--- src/rtl/ntt_pkg.sv ---
// Shared constants, FSM encoding and helpers for the NTT butterfly scheduler.
package ntt_pkg;

    localparam int DEF_LOGN    = 12;
    localparam int DEF_N       = 1 << DEF_LOGN;
    localparam int DEF_BF_LAT  = 8;
    localparam int DEF_RAM_LAT = 2;

    typedef enum logic [1:0] {
        ST_IDLE  = 2'd0,
        ST_RUN   = 2'd1,
        ST_DRAIN = 2'd2,
        ST_DONE  = 2'd3
    } state_t;

    // Read-to-write distance: RAM read latency plus butterfly latency.
    function automatic int pipe_depth(input int ram_lat, input int bf_lat);
        return ram_lat + bf_lat;
    endfunction

    // Width of the stage output, enough to hold 0..logn-1.
    function automatic int stage_width(input int logn);
        return $clog2(logn) + 1;
    endfunction

    // Bank select of an address: pair members must always disagree here.
    function automatic logic parity(input logic [31:0] v);
        return ^v;
    endfunction

endpackage

--- src/rtl/ntt_delay_line.sv ---
// Fixed-depth shift register that carries {valid, addr_a, addr_b} from the
// read issue point to the write-back point.
module ntt_delay_line
    import ntt_pkg::*;
#(
    parameter int DEPTH = 10,
    parameter int WIDTH = 25
) (
    input  logic             clk,
    input  logic             rst,
    input  logic [WIDTH-1:0] din,
    output logic [WIDTH-1:0] dout,
    output logic             inflight
);

    logic [WIDTH-1:0] sr [DEPTH];

    // Shift one slot per cycle; reset wipes every slot so no write survives.
    always_ff @(posedge clk or posedge rst) begin
        if (rst) begin
            for (int i = 0; i < DEPTH; i++) begin
                sr[i] <= '0;
            end
        end else begin
            sr[0] <= din;
            for (int i = 1; i < DEPTH; i++) begin
                sr[i] <= sr[i-1];
            end
        end
    end

    assign dout = sr[DEPTH-1];

    // Flags valid entries still behind the output slot (more writes to come).
    always_comb begin
        inflight = 1'b0;
        for (int i = 0; i < DEPTH - 1; i++) begin
            inflight = inflight | sr[i][WIDTH-1];
        end
    end

endmodule

--- src/rtl/ntt_butterfly_scheduler.sv ---
// Address/twiddle sequencer for an in-place radix-2 Cooley-Tukey forward NTT.
// Reads one butterfly pair per cycle and replays the same pair as a write
// PIPE cycles later; each stage drains fully before the next one reads.
module ntt_butterfly_scheduler
    import ntt_pkg::*;
#(
    parameter int  LOGN    = DEF_LOGN,
    parameter int  BF_LAT  = DEF_BF_LAT,
    parameter int  RAM_LAT = DEF_RAM_LAT,
    localparam int SW      = stage_width(LOGN)
) (
    input  logic            clk,
    input  logic            rst,
    input  logic            start,
    output logic            busy,
    output logic            done,
    output logic [SW-1:0]   stage,
    output logic            rd_en,
    output logic [LOGN-1:0] rd_addr_a,
    output logic [LOGN-1:0] rd_addr_b,
    output logic            tw_en,
    output logic [LOGN-1:0] tw_idx,
    output logic            wr_en,
    output logic [LOGN-1:0] wr_addr_a,
    output logic [LOGN-1:0] wr_addr_b
);

    localparam int PIPE = pipe_depth(RAM_LAT, BF_LAT);
    localparam int JW   = LOGN - 1;
    localparam int DW   = 1 + 2 * LOGN;
    localparam logic [JW-1:0] J_LAST = '1;
    localparam logic [SW-1:0] S_LAST = SW'(LOGN - 1);

    state_t          state, state_next;
    logic [SW-1:0]   s, s_next;
    logic [JW-1:0]   j, j_next;
    logic            inflight;
    logic [DW-1:0]   dl_in, dl_out;

    logic [SW-1:0]   p;
    logic [LOGN-1:0] j_ext, low_mask, addr_a, addr_b, tw;

    // State, stage and butterfly counters.
    always_ff @(posedge clk or posedge rst) begin
        if (rst) begin
            state <= ST_IDLE;
            s     <= '0;
            j     <= '0;
        end else begin
            state <= state_next;
            s     <= s_next;
            j     <= j_next;
        end
    end

    // Next-state logic: run N/2 pairs, drain the pipe, then advance the stage.
    always_comb begin
        state_next = state;
        s_next     = s;
        j_next     = j;
        case (state)
            ST_IDLE: begin
                if (start) begin
                    state_next = ST_RUN;
                    s_next     = '0;
                    j_next     = '0;
                end
            end
            ST_RUN: begin
                j_next = j + 1'b1;
                if (j == J_LAST) begin
                    state_next = ST_DRAIN;
                end
            end
            ST_DRAIN: begin
                if (!inflight) begin
                    if (s == S_LAST) begin
                        state_next = ST_DONE;
                    end else begin
                        state_next = ST_RUN;
                        s_next     = s + 1'b1;
                        j_next     = '0;
                    end
                end
            end
            ST_DONE: begin
                state_next = ST_IDLE;
            end
            default: begin
                state_next = ST_IDLE;
            end
        endcase
    end

    // Pair addresses: insert a zero at bit p of j, partner sets that bit.
    always_comb begin
        p        = S_LAST - s;
        j_ext    = LOGN'(j);
        low_mask = (LOGN'(1) << p) - LOGN'(1);
        addr_a   = ((j_ext >> p) << (p + 1'b1)) | (j_ext & low_mask);
        addr_b   = addr_a | (LOGN'(1) << p);
        tw       = (LOGN'(1) << s) + (j_ext >> p);
    end

    // Outputs are forced to zero outside the states that own them.
    always_comb begin
        rd_en     = (state == ST_RUN);
        rd_addr_a = rd_en ? addr_a : '0;
        rd_addr_b = rd_en ? addr_b : '0;
        tw_en     = rd_en;
        tw_idx    = rd_en ? tw : '0;
        busy      = (state != ST_IDLE);
        done      = (state == ST_DONE);
        stage     = (state == ST_IDLE) ? '0 : s;
        dl_in     = {rd_en, rd_addr_a, rd_addr_b};
        wr_en     = dl_out[DW-1];
        wr_addr_a = dl_out[2*LOGN-1:LOGN];
        wr_addr_b = dl_out[LOGN-1:0];
    end

    ntt_delay_line #(
        .DEPTH (PIPE),
        .WIDTH (DW)
    ) u_delay (
        .clk      (clk),
        .rst      (rst),
        .din      (dl_in),
        .dout     (dl_out),
        .inflight (inflight)
    );

endmodule

--- config.mk ---
export PLATFORM = asap7
export DESIGN_NAME = ntt_butterfly_scheduler
export DESIGN_NICKNAME = d
export VERILOG_FILES = /design/src/rtl/ntt_pkg.sv /design/src/rtl/ntt_delay_line.sv /design/src/rtl/ntt_butterfly_scheduler.sv
export SDC_FILE = /design/constraint.sdc
export NUM_CORES = 1
export LEC_CHECK = 0
export ABC_AREA = 1
export BUFFER_PORTS_ARGS = -buffer_cell BUFx2_ASAP7_75t_R
export CORE_AREA = 1.2 1.2 20.4 20.6
export CORNER = BC
export DETAILED_ROUTE_END_ITERATION = 7
export DIE_AREA = 0 0 21.6 21.8
export HOLD_SLACK_MARGIN = 15.0
export RECOVER_POWER = 50
export SYNTH_ARGS = -nofsm -noshare
export SYNTH_HDL_FRONTEND = slang
export SYNTH_SLANG_ARGS = --single-unit
--- constraint.sdc ---
# times in ps, capacitances in fF
create_clock -name clk -period 750 [get_ports clk]
set_input_delay 187.5 -clock clk [delete_from_list [all_inputs] [get_ports clk]]
set_output_delay 187.5 -clock clk [all_outputs]
set_load 2 [all_outputs]
==> results_dict.tcl, run 1 <==
set metrics [dict create \
    first_iter_violations 220 \
    dr.pass1.iters 3 \
    coreArea_um2 366 \
    fin_area_um2 178 \
    synth_flop_cell "DFFASRHQNx1" \
    cts_setup_buffers 0 \
    nNetsFinal 1263 \
    arrival_ps 416 \
    grt_usage_pct 5.99 \
    cp_slowest_cell "DFFASRHQNx1" \
    cts.path.max_buffers 3 \
    whs_ps 26.5 \
    power.leakage_nw 67.6 \
    hold_path_depth 1 \
    grt_pass1_vias 7383 \
    num_io_pins 73 \
    critical_path.endpoint_type "output port" \
    place_inst 1370 \
    path_delay_family "flip-flops" \
    cp_cell_sequence "INVx8, NAND2x2, INVx3, NOR2x2, INVx1, AOI21x1, NAND2x1, OAI21x1, OAI21x1, NAND2x2, BUFx2" \
    r2r_slack_ps 410 \
    worstMarginPinSlew_ps 243 \
    final_antenna_net_count 0 \
    critPathMaxStageDelay_ps 108 \
    dieArea_um2 471 \
    setup_violations 0 \
    fill_cells 2007 \
    ctsHoldBuffers 0 \
    slew_headroom_pct 24.1 \
    dpl_cell_area_um2 169 \
    via_per_inst 5.56 \
    path_max_fanout 16 \
    drive_gt1_share_pct 15.8 \
    p_per_area_nw_per_um2 8690 \
    rows 71 \
    max_freq_mhz 1660 \
    cts_inserted_buffers 29 \
    routed_wl_um 2280 \
    hold_class "reg2reg" \
    place_hpwl_um 1620 \
    crit_buf_inv 4 \
    status "finished clean" \
    post_cts_resized 0 \
    rsz0062_at_grt "false" \
    finalNonFillerCells 1423 \
    portBuffers 72 \
    final_hold_viol_count 0 \
    fin_skew_ps 6.03 \
    hold_end "u_delay.sr[184]" \
    cp.required_ps 563 \
    hp-start "u_delay.sr[209]" \
    synth-seq-cells 268 \
    syn_to_final_growth_pct 16.7 \
    syn_inst 932 \
    drc 0 \
    startpoint_type "register" \
    ff2ff_path_depth 10 \
    synth_area_leaders "DFFASRHQNx1 (67%), INVx1 (8.3%), AOI21x1 (4.1%), NOR2x1 (3.3%), OAI21x1 (3.2%)" \
    cap_violations 0 \
    n_antenna_cell 0 \
    cts_tree "done" \
    numClockSinks 268 \
    r2r-start "s[1]" \
    drv_slew 0 \
    avgSynthCellArea_um2 0.163 \
    period_minus_slack_ps 604 \
    clock_latency_ps 74 \
    ir_drop_uv 2420 \
    yosysTopAreaCellShare_pct 66.8 \
    fin_crit_sh_pct 80.5 \
    tns_ps 0 \
    clock-root-buffer "BUFx4" \
    synth_area_leader_cell "DFFASRHQNx1" \
    yosysMostFrequentCell "INVx1" \
    synthArstFlopShare_pct 100 \
    wl_per_cell_um 1.60 \
    initial_utilization_pct 41.5 \
    ys_top_cells_by_count "INVx1 (288), DFFASRHQNx1 (268), NOR2x1 (57)" \
    grt-ovfl-total 0 \
    vias 7914 \
    grt_max_degree 110 \
    cts.clk_slew.worst_paths_ps 13 \
    worstSetupPathType "reg2out" \
    yosys_warnings 1 \
    r2r_end "u_delay.sr[246]" \
    yosysSeqAreaShare_pct 66.8 \
    dieWidth_um 21.6 \
    grt_pass1_wl_um 3710 \
    synth_cell_types 35 \
    routabilityCongestion 0.569 \
    synth_area_um2 152 \
    die_h_um 21.8 \
    p_total_w 0.00154 \
    htree_levels 1 \
]
[power by group]
part / internal, W / switching (W)
sequential: 0.000607 / 0.0000553
clock: 0.000267 / 0.000179
combinational: 0.000134 / 0.000300
total: 0.00101 / 0.000534
[stage by stage]
| stage | utilization, % | worst slack [ps] |
|---|---|---|
| final | 48.4 | 146 |
| after global routing | 48.4 | 124 |
| after CTS | 48.4 | 146 |
| after detailed placement | 46.2 | 227 |
| after global placement | 46.2 | 231 |
| after floorplan | - | 51.8 |
[cell families after synthesis]
| logic type | synth area share [%] |
|---|---|
| buffers and inverters | 11.7 |
| flip-flops | 66.8 |
| AND/OR/NAND/NOR | 10.7 |
| AO/OA/AOI/OAI | 10.3 |
| XOR/XNOR | 0.422 |
| other | 0.0287 |
[routing by layer]
| metal | vias up | global-route usage, % | wire, µm |
|---|---|---|---|
| M1 | 3032 | - | - |
| M2 | 4534 | 12.5 | 774 |
| M3 | 278 | 13.5 | 1250 |
| M4 | 70 | 1.84 | 188 |
| M5 | 0 | 1.18 | 60 |
| M6 | 0 | 0 | 0 |
| M7 | - | 0 | 0 |
[flip-flops by register name, indices dropped and copies added, names as in the netlist]
| signal | cells |
|---|---|
| state | 2 |
| u_delay.dout | 25 |
| u_delay.sr | 225 |
| j | 11 |
| s | 5 |
[worst max-delay path by stage]
stage	cells past startpoint	from	slack (ps)	to
2_1_floorplan	1	rst	52	j[0]
3_3_place_gp	15	s[0]	231	rd_addr_a[3]
3_5_place_dp	11	s[1]	227	rd_addr_b[9]
4_1_cts	11	s[1]	146	rd_addr_b[9]
5_1_grt	11	s[1]	124	rd_addr_b[9]
6_report	11	s[1]	146	rd_addr_b[9]
[cells in the final DEF, fill, tap and decap left out, types with 2 or more instances in the layout]
master / count
BUFx3: 2
AO21x1: 26
INVx2: 11
NAND2x1: 51
AND3x1: 12
OR4x1: 3
TIEHIx1: 268
INVx3: 3
OA21x2: 12
BUFx8: 39
NAND2x2: 11
AOI21x1: 54
AND2x2: 14
NOR2x2: 9
AND4x1: 2
BUFx2: 81
XOR2x2: 4
AND3x2: 2
OA211x2: 2
OAI21x1: 42
OR5x1: 2
BUFx6f: 2
BUFx4: 3
OAI22x1: 3
NOR2x1: 57
DFFASRHQNx1: 268
INVx1: 288
[final cells by class]
type	instances	area [µm²]	share of cell area, %
flip-flops and latches	268	102	57.2
multi-input cells	313	32.6	18.4
inverters	303	13.6	7.66
tie cells	268	11.7	6.60
clock buffers	51	7.95	4.48
repair buffers	77	5.79	3.26
well taps	142	4.14	2.33
clock inverters	1	0.102	0.0575
No activity file was read; power rests on OpenSTA's default activity.
==> inputs of run 2 (changes only) <==
==> constraint.sdc (replaced) <==
# times in ps, capacitances in fF
create_clock -name clk -period 489 [get_ports clk]
set_input_delay 122.25 -clock clk [delete_from_list [all_inputs] [get_ports clk]]
set_output_delay 122.25 -clock clk [all_outputs]
set_load 2 [all_outputs]
==> run 2 against run 1 <==
  * Highest routed layer unchanged
  * Clock-buffer cell count is 1 lower
  * First-iteration DRC count down 44%
  * Sequential share of layout area fell by 0.052 points
  * Clock power is 39% higher
  * Cell count grew 0.56%
  * Utilization is essentially flat
  * The run now ends with capacitance limit, slew limit unresolved
  * Critical path depth is 3 higher
  * Clock skew increased by 0.78 ps
==> results_dict.tcl, run 2 (synthesized netlist as in run 1, its figures left out) <==
set metrics [dict create \
    drive_gt1_share_pct 16.6 \
    cp_cell_sequence "BUFx6f, BUFx10, NOR2x2, NAND2x2, AOI21x1, NOR2x1, AOI21x1, NAND2x2, NAND2x1, NAND2x1, AOI21x1, AOI21x1, NOR2x1, BUFx2" \
    drv_slew 93 \
    grt_usage_pct 6.19 \
    arrival_ps 348 \
    startpoint_type "register" \
    power.leakage_nw 68.1 \
    path_delay_family "simple AND/OR/NAND/NOR gates" \
    busiest_layer "M3" \
    drc 0 \
    layout_common_cells "INVx1 (287), DFFASRHQNx1 (268), TIEHIx1 (268)" \
    cts.path.max_buffers 3 \
    crit_buf_inv 3 \
    portBuffers 72 \
    m4_usage_pct 1.93 \
    die_h_um 21.8 \
    coreArea_um2 366 \
    startpoint "s[0]" \
    cap_violations 1 \
    cp_slowest_cell "DFFASRHQNx1" \
    whs_ps 25.7 \
    r2r_slack_ps 205 \
    largest_register_ffs 225 \
    max_freq_mhz 2130 \
    violations "capacitance limit, slew limit" \
    initial_utilization_pct 41.5 \
    crit_path_frequent_cell "AOI21x1" \
    grt_pass1_vias 7453 \
    dieWidth_um 21.6 \
    dieArea_um2 471 \
    r2r-start "s[4]" \
    worstSetupPathType "reg2out" \
    n_antenna_cell 0 \
    hold_path_depth 1 \
    via_per_inst 5.62 \
    numClockSinks 268 \
    grtUsagem2_pct 13.1 \
    fin_crit_sh_pct 96.2 \
    routabilityCongestion 0.558 \
    setup_violations 0 \
    p_per_area_nw_per_um2 13100 \
    crit_end "rd_addr_a[3]" \
    cts_inserted_buffers 30 \
    critical_path.endpoint_type "output port" \
    rsz0062_at_grt "false" \
    period_minus_slack_ps 470 \
    final_hold_viol_count 0 \
    status "complete, but fails checks" \
    htree_levels 1 \
    grt-ovfl-total 0 \
    critPathMaxStageDelay_ps 42 \
    tns_ps 0 \
    grt_max_degree 93 \
    final_common_cell "INVx1" \
    cp.required_ps 367 \
    slew_headroom_pct -92.8 \
    worstMarginPinSlew_ps 617 \
    nNetsFinal 1273 \
    ctsHoldBuffers 0 \
    p_total_w 0.00232 \
    place_inst 1375 \
    dr.pass1.iters 3 \
    hold_class "reg2reg" \
    vias 8043 \
    dpl_cell_area_um2 170 \
    cts.clk_slew.worst_paths_ps 13 \
    ff2ff_path_depth 8 \
    grt_pass1_wl_um 3800 \
    place_hpwl_um 1650 \
    clock-root-buffer "BUFx4" \
    syn_to_final_growth_pct 16.8 \
    first_iter_violations 123 \
    r2r_end "j[9]" \
    use_m3_pct 13.6 \
    ir_drop_uv 3520 \
    num_io_pins 73 \
    fin_area_um2 178 \
    wl_per_cell_um 1.64 \
    finalNonFillerCells 1431 \
    path_max_fanout 25 \
    routed_wl_um 2350 \
    top_register "u_delay.sr" \
    fin_skew_ps 6.81 \
    crit_cells 14 \
    rows 71 \
    cts_tree "done" \
    clock_latency_ps 75 \
    final_antenna_net_count 0 \
]
## run 2: cell type report
class / instances / area, µm²
clock buffers: 50 / 6.91
clock inverters: 1 / 0.102
fillers: 1974 / 189
inverters: 303 / 13.6
multi-input cells: 313 / 32.8
flip-flops and latches: 268 / 102
well taps: 142 / 4.14
tie cells: 268 / 11.7
repair buffers: 86 / 6.77
## run 2: worst min path at each step
stage / start / endpoint / slack, ps
after global routing: u_delay.sr[61] / u_delay.sr[36] / 26
after global placement: u_delay.sr[182] / u_delay.sr[157] / 31
after CTS: u_delay.sr[184] / u_delay.sr[159] / 25
after detailed placement: u_delay.sr[236] / u_delay.sr[211] / 31
final: u_delay.sr[184] / u_delay.sr[159] / 26
after floorplan: u_delay.sr[25] / u_delay.dout[0] / 31
## run 2: report_power, final
| group | total [W] | switching (W) | internal [W] |
|---|---|---|---|
| registers | 0.00101 | 0.0000774 | 0.000933 |
| logic | 0.000691 | 0.000476 | 0.000215 |
| clock network | 0.000621 | 0.000275 | 0.000347 |
## run 2: timing repair
action	4_1_cts	5_1_grt
resized for setup	3	4
endpoints found under the setup margin	21	9
pin swaps	0	4
setup buffers	5	0
## run 2: layer usage
layer / up-vias / routed length, µm
M2: 4606 / 815
M3: 306 / 1270
M1: 3050 / -
M4: 81 / 190
M5: 0 / 68
M6: 0 / 0
M7: - / 0
## run 2: worst register-to-register path, delay by kind of cell (launching register included)
family	cells	stage delay [ps]
AND/OR/NAND/NOR	4	141
flip-flops	1	58
buffers and inverters	2	45
AO/OA/AOI/OAI	2	33
## run 2: per-stage QoR
stage	util, %	worst slack [ps]
after detailed placement	46.4	71.7
after CTS	48.4	13.5
after global placement	46.4	75.9
after floorplan	-	116
final	48.5	18.7
after global routing	48.5	1.81
==> inputs of run 3 (changes only) <==
==> constraint.sdc (replaced) <==
# times in ps, capacitances in fF
create_clock -name clk -period 480 [get_ports clk]
set_input_delay 120 -clock clk [delete_from_list [all_inputs] [get_ports clk]]
set_output_delay 120 -clock clk [all_outputs]
set_load 2 [all_outputs]
==> run 3 against run 2 <==
  * The flow now finishes without violations
  * Via count hardly changed
  * Utilization is 0.78 points higher
  * Clock-buffer cell count is 2 higher
  * Register-to-register slack worse by 10 ps
  * Largest cell class unchanged
==> results_dict.tcl, run 3 (synthesized netlist as in run 1, its figures left out) <==
set metrics [dict create \
    status "finished clean" \
    clock_latency_ps 76 \
    cp.required_ps 360 \
    m4WireLength_um 209 \
    slew_headroom_pct 8.48 \
    critPathMaxStageDelay_ps 61 \
    nNetsFinal 1294 \
    rsz0062_at_grt "false" \
    initial_utilization_pct 41.5 \
    drive_gt1_share_pct 17.9 \
    die_h_um 21.8 \
    dr.pass1.iters 4 \
    switchingPower_w 0.000857 \
    ir_drop_uv 3560 \
    seqPwrFrac_pct 41.9 \
    cp_cell_sequence "BUFx6f, BUFx12f, NAND2x1, NAND2x1, NOR2x1, INVx1, NAND3x1, AOI21x1, OR4x1, AOI21x1, NOR2x1, AOI21x1, BUFx3" \
    fin_area_um2 181 \
    top_register "u_delay.sr" \
    rows 71 \
    power.leakage_nw 71.2 \
    crit_buf_inv 4 \
    p_total_w 0.00246 \
    syn_to_final_growth_pct 18.7 \
    ctsHoldBuffers 0 \
    portBuffers 72 \
    comb_power_share_pct 29.9 \
    cp_slowest_cell "DFFASRHQNx1" \
    grt_max_degree 82 \
    ff2ff_path_depth 13 \
    grt_pass1_wl_um 3810 \
    routabilityCongestion 0.557 \
    whs_ps 26.3 \
    worstSetupPathType "reg2out" \
    max_freq_mhz 2150 \
    swShare_pct 34.8 \
    cts.path.max_buffers 3 \
    grt-ovfl-total 0 \
    grt_pass1_vias 7454 \
    crit_cells 13 \
    final_antenna_net_count 0 \
    period_minus_slack_ps 466 \
    num_io_pins 73 \
    dieWidth_um 21.6 \
    r2r-start "s[0]" \
    drc 0 \
    intPower_w 0.00161 \
    m2_length_um 782 \
    path_delay_family "simple AND/OR/NAND/NOR gates" \
    coreArea_um2 366 \
    startpoint_type "register" \
    grt_usage_pct 6.19 \
    fill_cells 1979 \
    n_antenna_cell 0 \
    p_clk_share_pct 28.3 \
    final_hold_viol_count 0 \
    arrival_ps 346 \
    r2r_slack_ps 195 \
    wl_per_cell_um 1.62 \
    dieArea_um2 471 \
    crit_end "rd_addr_b[8]" \
    cts_tree "done" \
    path_max_fanout 6 \
    p_per_area_nw_per_um2 13600 \
    critical_path.endpoint_type "output port" \
    r2r_end "u_delay.sr[233]" \
    crit_path_frequent_cell "AOI21x1" \
    drv_slew 0 \
    layout_common_cells "INVx1 (287), DFFASRHQNx1 (268), TIEHIx1 (268)" \
    cts.clk_slew.worst_paths_ps 13 \
    numClockSinks 268 \
    via_per_inst 5.53 \
    fin_skew_ps 6.51 \
    fin_crit_sh_pct 97.0 \
    largest_register_ffs 225 \
    routed_wl_um 2360 \
    vias 8045 \
    clock-root-buffer "BUFx4" \
    setup_violations 0 \
    hold_class "reg2reg" \
    place_hpwl_um 1660 \
    cts_inserted_buffers 30 \
    cap_violations 0 \
    startpoint "s[0]" \
    htree_levels 1 \
    worstMarginPinSlew_ps 293 \
    dpl_cell_area_um2 170 \
    tns_ps 0 \
    final_common_cell "INVx1" \
    wl_m3_um 1320 \
    first_iter_violations 179 \
]
[run 3: worst min path at each step]
stage	start	end	slack, ps	depth (start not counted)
finish	u_delay.sr[84]	u_delay.sr[59]	26	1
global route	u_delay.sr[134]	u_delay.sr[109]	27	1
detailed placement	u_delay.sr[32]	u_delay.dout[7]	31	1
global placement	u_delay.sr[100]	u_delay.sr[75]	31	1
CTS	u_delay.sr[84]	u_delay.sr[59]	27	1
floorplan	u_delay.sr[25]	u_delay.dout[0]	31	1
[run 3: what timing repair did]
action	in CTS	in global routing
gates resized for setup	3	8
endpoints found under the setup margin	22	22
pin swaps	0	14
cloned	0	3
setup buffers	3	19
[run 3: area by class of cell]
| class | count | area, µm² | area share [%] |
|---|---|---|---|
| Clock buffer | 52 | 7.87 | 4.36 |
| Multi-Input combinational cell | 313 | 32.6 | 18.1 |
| Timing Repair inverter | 1 | 0.0583 | 0.0323 |
| Timing Repair Buffer | 106 | 8.73 | 4.84 |
| Tap cell | 142 | 4.14 | 2.29 |
| Sequential cell | 268 | 102 | 56.3 |
| Clock inverter | 2 | 0.160 | 0.0888 |
| Inverter | 303 | 13.6 | 7.56 |
| Tie cell | 268 | 11.7 | 6.49 |
[run 3: metal layers]
layer	vias to the layer above	part of all wire (%)	track usage (%)
M3	308	56	14.0
M1	3095	-	-
M4	69	8.8	1.94
M7	-	0	0
M2	4573	33	12.7
M6	0	0	0
M5	0	2.3	1.30
[run 3: stage by stage]
| step | setup WS [ps] | instances | util, % |
|---|---|---|---|
| 2_1_floorplan | 109 | 1199 | - |
| 3_3_place_gp | 71.3 | 1376 | 46.4 |
| 3_5_place_dp | 67.7 | 1376 | 46.4 |
| 4_1_cts | 3.72 | 1433 | 48.7 |
| 5_1_grt | 0.0849 | 1455 | 49.3 |
| 6_report | 14.4 | 1455 | 49.3 |
[run 3: power by group through the flow]
stage / logic (W) / clock network, W / registers (W)
finish: 0.000736 / 0.000696 / 0.00103
global route: 0.000776 / 0.000737 / 0.00104
CTS: 0.000700 / 0.000710 / 0.00103
detailed placement: 0.000692 / 0 / 0.00105
global placement: 0.000687 / 0 / 0.00105
floorplan: 0.000614 / 0 / 0.00104
